### src/rtl/load_store_unit.sv
// Load/store unit: sign/zero-extending sub-word loads and posted stores drained through a
// DEPTH-entry buffer, with read-modify-write for partial words on a word-organised memory.
module load_store_unit #(
    parameter int unsigned DEPTH = 4
) (
    input  logic        clk,
    input  logic        reset,
    input  logic [31:0] cpu_address,
    input  logic [31:0] cpu_wdata,
    input  logic [1:0]  cpu_size,
    input  logic        cpu_unsigned,
    input  logic        cpu_read,
    input  logic        cpu_write,
    output logic [31:0] cpu_rdata,
    output logic        stall,
    output logic        misaligned,
    output logic        drained,
    output logic [31:0] mem_address,
    output logic [31:0] mem_wdata,
    output logic        mem_write,
    output logic        mem_read,
    input  logic [31:0] mem_rdata
);
    localparam int unsigned PW = $clog2(DEPTH);
    localparam int unsigned CW = PW + 1;

    typedef enum logic [1:0] {IDLE, MERGE, WRITE} state_e;

    state_e        state_q;
    logic [29:0]   addr_q [DEPTH];
    logic [3:0]    mask_q [DEPTH];
    logic [31:0]   data_q [DEPTH];
    logic [PW-1:0] rd_ptr_q;
    logic [PW-1:0] wr_ptr_q;
    logic [CW-1:0] count_q;
    logic [31:0]   merge_q;

    logic          is_store, is_load, bad_align, full, empty, pop, push;
    logic          conflict, load_go, load_stall, store_stall, port_free;
    logic [29:0]   head_addr;
    logic [3:0]    head_mask;
    logic [31:0]   head_data;
    logic [3:0]    st_mask;
    logic [31:0]   st_data;
    logic [31:0]   lane_word;
    logic [31:0]   merged;
    logic [PW-1:0] rel;
    logic [PW-1:0] idx;

    assign is_store    = cpu_write;
    assign is_load     = cpu_read & ~cpu_write;
    assign bad_align   = (cpu_size == 2'b01) ? cpu_address[0]
                       : (cpu_size[1] ? (cpu_address[1:0] != 2'b00) : 1'b0);
    assign misaligned  = (is_store | is_load) & bad_align;
    assign full        = (count_q == CW'(DEPTH));
    assign empty       = (count_q == '0);
    assign pop         = (state_q == WRITE);
    assign head_addr   = addr_q[rd_ptr_q];
    assign head_mask   = mask_q[rd_ptr_q];
    assign head_data   = data_q[rd_ptr_q];
    assign drained     = empty & (state_q == IDLE);

    // Any live entry (head included) holding the requested word blocks the load.
    always_comb begin
        conflict = 1'b0;
        rel      = '0;
        idx      = '0;
        for (int unsigned i = 0; i < DEPTH; i++) begin
            idx = PW'(i);
            rel = idx - rd_ptr_q;
            if (({1'b0, rel} < count_q) && (addr_q[idx] == cpu_address[31:2]))
                conflict = 1'b1;
        end
    end

    assign load_go     = is_load & ~bad_align & (state_q == IDLE) & ~full & ~conflict;
    assign load_stall  = is_load & ~bad_align & ~load_go;
    assign store_stall = is_store & ~bad_align & full & ~pop;
    assign stall       = load_stall | store_stall;
    assign push        = is_store & ~bad_align & ~store_stall;
    assign port_free   = ~load_go | full;

    always_comb begin
        st_mask = 4'b1111;
        st_data = cpu_wdata;
        case (cpu_size)
            2'b00: begin
                st_mask = 4'b0001 << cpu_address[1:0];
                st_data = cpu_wdata << {cpu_address[1:0], 3'b000};
            end
            2'b01: begin
                st_mask = cpu_address[1] ? 4'b1100 : 4'b0011;
                st_data = cpu_wdata << {cpu_address[1], 4'b0000};
            end
            default: ;
        endcase
    end

    always_comb begin
        merged = mem_rdata;
        for (int unsigned b = 0; b < 4; b++)
            if (head_mask[b]) merged[8*b +: 8] = head_data[8*b +: 8];
    end

    always_comb begin
        lane_word = mem_rdata >> {cpu_address[1:0], 3'b000};
        cpu_rdata = '0;
        if (load_go) begin
            case (cpu_size)
                2'b00: cpu_rdata = cpu_unsigned ? {24'd0, lane_word[7:0]}
                                                : {{24{lane_word[7]}}, lane_word[7:0]};
                2'b01: cpu_rdata = cpu_unsigned ? {16'd0, lane_word[15:0]}
                                                : {{16{lane_word[15]}}, lane_word[15:0]};
                default: cpu_rdata = mem_rdata;
            endcase
        end
    end

    // The read port serves loads while idle and the merge read otherwise.
    always_comb begin
        mem_address = '0;
        mem_wdata   = '0;
        mem_write   = 1'b0;
        mem_read    = 1'b0;
        case (state_q)
            MERGE: begin
                mem_address = {head_addr, 2'b00};
                mem_read    = 1'b1;
            end
            WRITE: begin
                mem_address = {head_addr, 2'b00};
                mem_write   = 1'b1;
                mem_wdata   = (&head_mask) ? head_data : merge_q;
            end
            default: begin
                if (load_go) begin
                    mem_address = {cpu_address[31:2], 2'b00};
                    mem_read    = 1'b1;
                end
            end
        endcase
    end

    always_ff @(posedge clk or posedge reset) begin
        if (reset) begin
            rd_ptr_q <= '0;
            wr_ptr_q <= '0;
            count_q  <= '0;
            for (int unsigned i = 0; i < DEPTH; i++) begin
                addr_q[i] <= '0;
                mask_q[i] <= '0;
                data_q[i] <= '0;
            end
        end else begin
            if (push) begin
                addr_q[wr_ptr_q] <= cpu_address[31:2];
                mask_q[wr_ptr_q] <= st_mask;
                data_q[wr_ptr_q] <= st_data;
                wr_ptr_q         <= wr_ptr_q + PW'(1);
            end
            if (pop) rd_ptr_q <= rd_ptr_q + PW'(1);
            count_q <= count_q + CW'(push) - CW'(pop);
        end
    end

    always_ff @(posedge clk or posedge reset) begin
        if (reset) begin
            state_q <= IDLE;
            merge_q <= '0;
        end else begin
            case (state_q)
                IDLE: if (!empty && port_free) state_q <= (&head_mask) ? WRITE : MERGE;
                MERGE: begin
                    merge_q <= merged;
                    state_q <= WRITE;
                end
                WRITE:   state_q <= IDLE;
                default: state_q <= IDLE;
            endcase
        end
    end
endmodule

### config.mk
export PLATFORM = asap7
export DESIGN_NAME = load_store_unit
export DESIGN_NICKNAME = d
export VERILOG_FILES = /design/src/rtl/load_store_unit.sv
export SDC_FILE = /design/constraint.sdc
export NUM_CORES = 1
export LEC_CHECK = 0
export BUFFER_PORTS_ARGS = -buffer_cell BUFx4_ASAP7_75t_R
export CAP_MARGIN = 40
export CORE_UTILIZATION = 29
export CORNER = BC
export CTS_CLUSTER_DIAMETER = 50
export CTS_CLUSTER_SIZE = 10
export DETAILED_ROUTE_END_ITERATION = 12
export SKIP_CTS_REPAIR_TIMING = 1
export SYNTH_ARGS = -nofsm -noshare
export SYNTH_HDL_FRONTEND = slang
export SYNTH_SLANG_ARGS = --single-unit
### constraint.sdc
# times in ps, capacitances in fF
create_clock -name clk -period 1020 [get_ports clk]
set_input_delay 204 -clock clk [delete_from_list [all_inputs] [get_ports clk]]
set_output_delay 204 -clock clk [all_outputs]
set_load 0.5 [all_outputs]
==> out/qor.csv, run 1 <==
metric,value,unit
maxCapViolCount,0,
grt_first_pass_wirelength,11930,um
power_leakage,189.6,nW
die_h,33.74,um
final_max_slew_viol_count,0,
gr-total-overflow,0,
vias,22010,
cts_buffers,36,
crit_required,816,ps
yosys.cell_count.top_type,NAND2x1,
critPathMaxFanout,63,
p_per_area,9891,mW/mm^2
power_frac_seq,31.4,%
skew,9.393,ps
synth_top_area_share,39.58,%
p_sw,1.207,mW
dpl_worst_slack,323.4,ps
wl_m4,823,um
cts_tree,built,
reg2regPathDepth,10,
wl,8218,um
syn_area_per_cell,0.1382,sq um
ant_nets,0,
insertedDiodeCount,0,
async_flop_share,100.0,%
rows,117,
dr.first_iter.drc_count,623,
start_util,29.17,%
hold_violations,0,
first_global_vias,18380,
min_to,data_q[77],
drt-vias-per-instance,7.910,
coreArea,0.001001,sq mm
ys_seq_area_share,39.58,%
status,completed,
hp-start,data_q[77],
cts_root_buffer,BUFx8,
reg2reg_to,addr_q[64],
drive_above_1_share,37.39,%
combPwrFrac,53.4,%
wl_per_cell,2.953,um
rsz0062_at_grt,no,
dieArea,0.001138,sq mm
whs,47.69,ps
rrSetupSlack,628,ps
critPathCaptureType,output port,
synth_area_leaders,"DFFASRHQNx1 40%, NAND2x1 10%, OA21x2 9.4%",
synth_cell_types,41,
grt_max_degree,96,
holdPathStages,2,
ys_ff_latch,305,
hp-class,reg2reg,
slew_headroom,33.24,%
setup.worst_path.class,reg2out,
drc,0,
p_int,2.119,mW
place.gp.congestion,0.5630,
synth_top_cell_by_area,DFFASRHQNx1,
io_buffers,201,
min_period,709.0,ps
clock_sinks,305,
r2r_start,state_q[1],
worst_slew_pin_slew,213.6,ps
clock_latency,74,ps
grt_usage,8.402,%
syn_area,292.1,sq um
die_x,33.74,um
yosys_warnings,1,
arrival,505,ps
max_freq,1410,MHz
final_nets,2592,
switching_share,36.28,%
ys.flop_type,DFFASRHQNx1,
htree_levels,2,
synthTopCellsByCount,"341 x NAND2x1, 305 x DFFASRHQNx1, 269 x OA21x2",
clkTransAtPathRegs,8,ps
critPathLaunchType,flip-flop,
fillers,4695,
syn_inst,2114,
setup_viol,0,
wl_m2,3384,um
wl_m3,3767,um
clkPwrFrac,15.2,%
ios,204,
final.period_utilization,69.51,%
dr.pass1.iters,4,
multi_input_area,156.2,sq um
seq_area,115.6,sq um
cts_buffer_depth,3,
area_growth,15.11,%
fin_util,33.58,%
setup_tns,0,ps
peakVddDrop,3502,uV
fin_ws,311.0,ps
dp_hpwl,5684,um
[power groups by stage]
stage                     sequential, mW  clock (mW)  combinational, mW
final                               1.04       0.506               1.78
after global routing                1.06       0.525               1.85
after CTS                           1.04       0.510               1.77
after detailed placement            1.05           0               1.77
after global placement              1.05           0               1.73
after floorplan                     1.03           0               1.49
[cell type report]
| type | instances | area share (%) |
|---|---|---|
| multi-input cells | 1515 | 46.45 |
| flip-flops and latches | 305 | 34.38 |
| repair buffers | 233 | 7.921 |
| tie cells | 307 | 3.993 |
| clock buffers | 36 | 3.217 |
| well taps | 293 | 2.541 |
| inverters | 90 | 1.188 |
| clock inverters | 4 | 0.3122 |
[metal layers]
layer  up-vias  GRT usage, %  part of all wire [%]
M7           -             0                     0
M2       12750         21.52                    41
M4         211         2.151                    10
M3        1379         15.87                    46
M5           2         1.700                   3.0
M1        7674             -                     -
M6           0             0                     0
[state kept, by name, indices dropped and copies added (netlist names)]
register	cells
addr_q	120
wr_ptr_q	2
mask_q	16
data_q	128
rd_ptr_q	2
merge_q	32
count_q	3
state_q	2
[stage by stage]
step,cell area (sq um),power (mW),instances
floorplan,305.5,2.519,2419
global placement,319.8,2.787,2728
detailed placement,324.1,2.814,2742
CTS,336.0,3.324,2782
global route,336.3,3.433,2783
finish,336.3,3.326,2783
[cells by family after synthesis]
| kind of cell | synth area share [%] |
|---|---|
| flip-flops | 39.58 |
| AND/OR/NAND/NOR | 20.20 |
| XOR/XNOR | 6.428 |
| other | 0.02994 |
| adder cells (fa/ha/maj) | 0.1148 |
| AO/OA/AOI/OAI | 26.66 |
| buffers and inverters | 6.992 |
[worst max-delay path, stage by stage, from the launching register on]
cell and delay [ps]:
DFFASRHQNx1 68, INVx2 61, BUFx3 52, AO21x1 21, OAI21x1 9, AO33x2 41, NOR3x2 64, AND3x1 38
BUFx4 19
[cells in the final DEF, fill, tap and decap left out, types with 2 or more instances in the layout]
master	count
AO21x1	190
DFFASRHQNx1	305
OR3x1	35
OA211x2	120
AOI21x1	2
NAND3x1	2
OA21x2	269
INVx2	2
BUFx16f	43
BUFx3	16
AOI22x1	5
OR3x2	2
TIELOx1	2
OR3x4	2
AND2x2	40
AO22x1	16
AND3x1	41
NOR2x1	67
AO221x1	9
BUFx12f	2
OA22x2	3
AND4x1	31
OR2x2	84
AND5x1	7
INVx1	87
TIEHIx1	305
XNOR2x2	6
NAND2x1	341
AO222x2	7
BUFx4	201
AO32x1	46
BUFx8	5
OAI21x1	65
NOR2x2	5
XOR2x2	110
[worst max-delay path by stage]
stage,slack [ps],start,endpoint
detailed placement,323,cpu_address[18],cpu_rdata[14]
CTS,314,rd_ptr_q[1],cpu_rdata[14]
global route,289,rd_ptr_q[1],cpu_rdata[8]
floorplan,233,reset,addr_q[0]
global placement,322,rd_ptr_q[0],cpu_rdata[24]
finish,311,rd_ptr_q[1],cpu_rdata[8]
(Power assumes the default switching activity.)
==> run 2, diff against run 1 <==
- ABC_AREA: not set -> 1
- clock period: 1020 -> 700 ps (I/O delays scaled with it)
==> out/qor.csv, run 2 <==
metric,value,unit
slew_headroom,5.568,%
ys.flop_type,DFFASRHQNx1,
syn_inst,2262,
p_per_area,13670,mW/mm^2
die_h,34.75,um
top_register,data_q,
async_flop_share,100.0,%
cts_root_buffer,BUFx8,
insertedDiodeCount,0,
dr.pass1.iters,4,
clock_sinks,305,
htree_levels,2,
mostFrequentLayoutCells,"409 x AO21x1, 354 x NOR2x1, 305 x DFFASRHQNx1, 305 x TIEHIx1, 201 x BUFx4",
rsz0062_at_grt,no,
setup_viol,0,
combPwrFrac,53.7,%
syn_area_per_cell,0.1375,sq um
dieArea,0.001208,sq mm
maxCapViolCount,0,
wl,8246,um
min_period,621.7,ps
peakVddDrop,4531,uV
arrival,482,ps
critPathMaxFanout,41,
wl_m3,3989,um
power_frac_seq,30.7,%
ys_seq_area_share,37.17,%
final_max_slew_viol_count,0,
max_freq,1608,MHz
synth_cell_types,40,
grt_first_pass_wirelength,12040,um
grt_max_degree,106,
ios,204,
final_nets,2746,
clock_latency,71,ps
dp_hpwl,5675,um
largestRegisters,"data_q (128), addr_q (120), merge_q (32)",
drt-vias-per-instance,7.559,
cts_buffers,36,
grt_usage,8.101,%
hold_violations,0,
fillers,5067,
final_area,353.3,sq um
synth_top_cell_by_area,DFFASRHQNx1,
ys_ff_latch,305,
clkTransAtPathRegs,9,ps
instances_no_fill,2947,
synth_top_area_share,37.17,%
coreArea,0.001069,sq mm
hp-class,reg2reg,
die_x,34.75,um
p_sw,1.913,mW
wl_m4,676,um
critPathLaunchType,flip-flop,
final.period_utilization,88.82,%
crit_required,560,ps
worst_slew_pin_slew,302.2,ps
yosys_warnings,1,
io_buffers,201,
first_global_vias,19300,
ant_nets,0,
cts_buffer_depth,3,
setup.worst_path.class,reg2out,
vias,22280,
largest_reg_flops,128,
power_leakage,178.3,nW
yosys.cell_count.top_type,AO21x1,
skew,6.513,ps
start_util,29.10,%
switching_share,39.61,%
clkPwrFrac,15.6,%
dp.cells,2907,
layout_commonest_cell,AO21x1,
synthTopCellsByCount,"409 x AO21x1, 355 x NOR2x1, 305 x DFFASRHQNx1",
gr-total-overflow,0,
drc,0,
status,completed,
p_int,2.918,mW
setup_tns,0,ps
area_growth,13.58,%
wl_per_cell,2.798,um
critPathCaptureType,output port,
cts_tree,built,
placed_area,341.4,sq um
wl_m2,3252,um
dr.first_iter.drc_count,477,
drive_above_1_share,23.15,%
rows,121,
place.gp.congestion,0.5779,
synth_area_leaders,"DFFASRHQNx1 37%, AO21x1 12%, NOR2x1 10%",
syn_area,311.1,sq um
run 2: cell types whose count changed after synthesis, sizes merged, moves of 39 or more:
cell / change
AO21: +219
OA211: -117
OA21: -180
OR3: -39
INV: +48
OR2: -82
NAND2: -177
XNOR2: +51
NOR2: +297
AOI21: +88
run 2: final cells by class:
type                       instances  area, sq um  share of cell area, %
multi-input combinational       1626        172.9                  48.94
sequential                       305        115.6                  32.72
timing repair buffer             228        24.25                  6.862
tie                              307        13.43                  3.800
clock buffer                      38        11.46                  3.243
tap                              303        8.835                  2.501
inverter                         138        6.342                  1.795
clock inverter                     2       0.4666                 0.1320
run 2: critical path, stage by stage (launching register included):
cell and delay (ps):
DFFASRHQNx1 47, INVx2 52, AO21x1 34, AO21x1 17, NAND2x1 51, NAND2x1 17, NOR2x2 46, INVx3 55
AOI21x1 23, BUFx4 23
run 2: routing by layer:
metal / share of wire [%] / track usage (%)
M7: 0 / 0
M6: 0 / 0
M5: 4.0 / 2.210
M4: 8.2 / 1.446
M3: 48 / 16.23
M2: 39 / 19.69
run 2: kinds of logic after synthesis:
family	Yosys count	synth area share [%]
compound gates	837	28.45
simple gates	621	18.35
buf+inv	329	7.326
flops	305	37.17
xor+xnor	167	8.610
other cells	2	0.02812
fa+ha+maj	1	0.06562
run 2: worst paths after layout:
check	slack [ps]	depth (start not counted)	from	endpoint
setup / recovery	78	9	rd_ptr_q[0]	mem_wdata[30]
hold / removal	40	1	merge_q[14]	merge_q[14]
setup reg to reg	280	8	state_q[1]	data_q[91]
hold reg to reg	40	1	merge_q[14]	merge_q[14]
max in group asynchronous	429	3	reset	data_q[25]
min in group asynchronous	83	2	reset	addr_q[4]
run 2: power groups by stage:
stage / Clock [mW] / Combinational, mW / Sequential (mW)
2_1_floorplan: 0 / 2.19 / 1.44
3_3_place_gp: 0 / 2.56 / 1.49
3_5_place_dp: 0 / 2.59 / 1.49
4_1_cts: 0.757 / 2.60 / 1.48
5_1_grt: 0.778 / 2.70 / 1.51
6_report: 0.752 / 2.59 / 1.49
run 2: per-stage QoR:
| stage | util (%) | power, mW | setup WS [ps] | hold slack (ps) |
|---|---|---|---|---|
| 5_1_grt | 33.05 | 4.988 | 63.42 | 41.16 |
| 3_5_place_dp | 31.93 | 4.081 | 146.5 | 40.02 |
| 2_1_floorplan | - | 3.635 | 249.7 | 38.53 |
| 4_1_cts | 33.05 | 4.837 | 88.70 | 40.28 |
| 6_report | 33.05 | 4.831 | 78.26 | 40.28 |
| 3_3_place_gp | 31.80 | 4.052 | 149.2 | 39.59 |
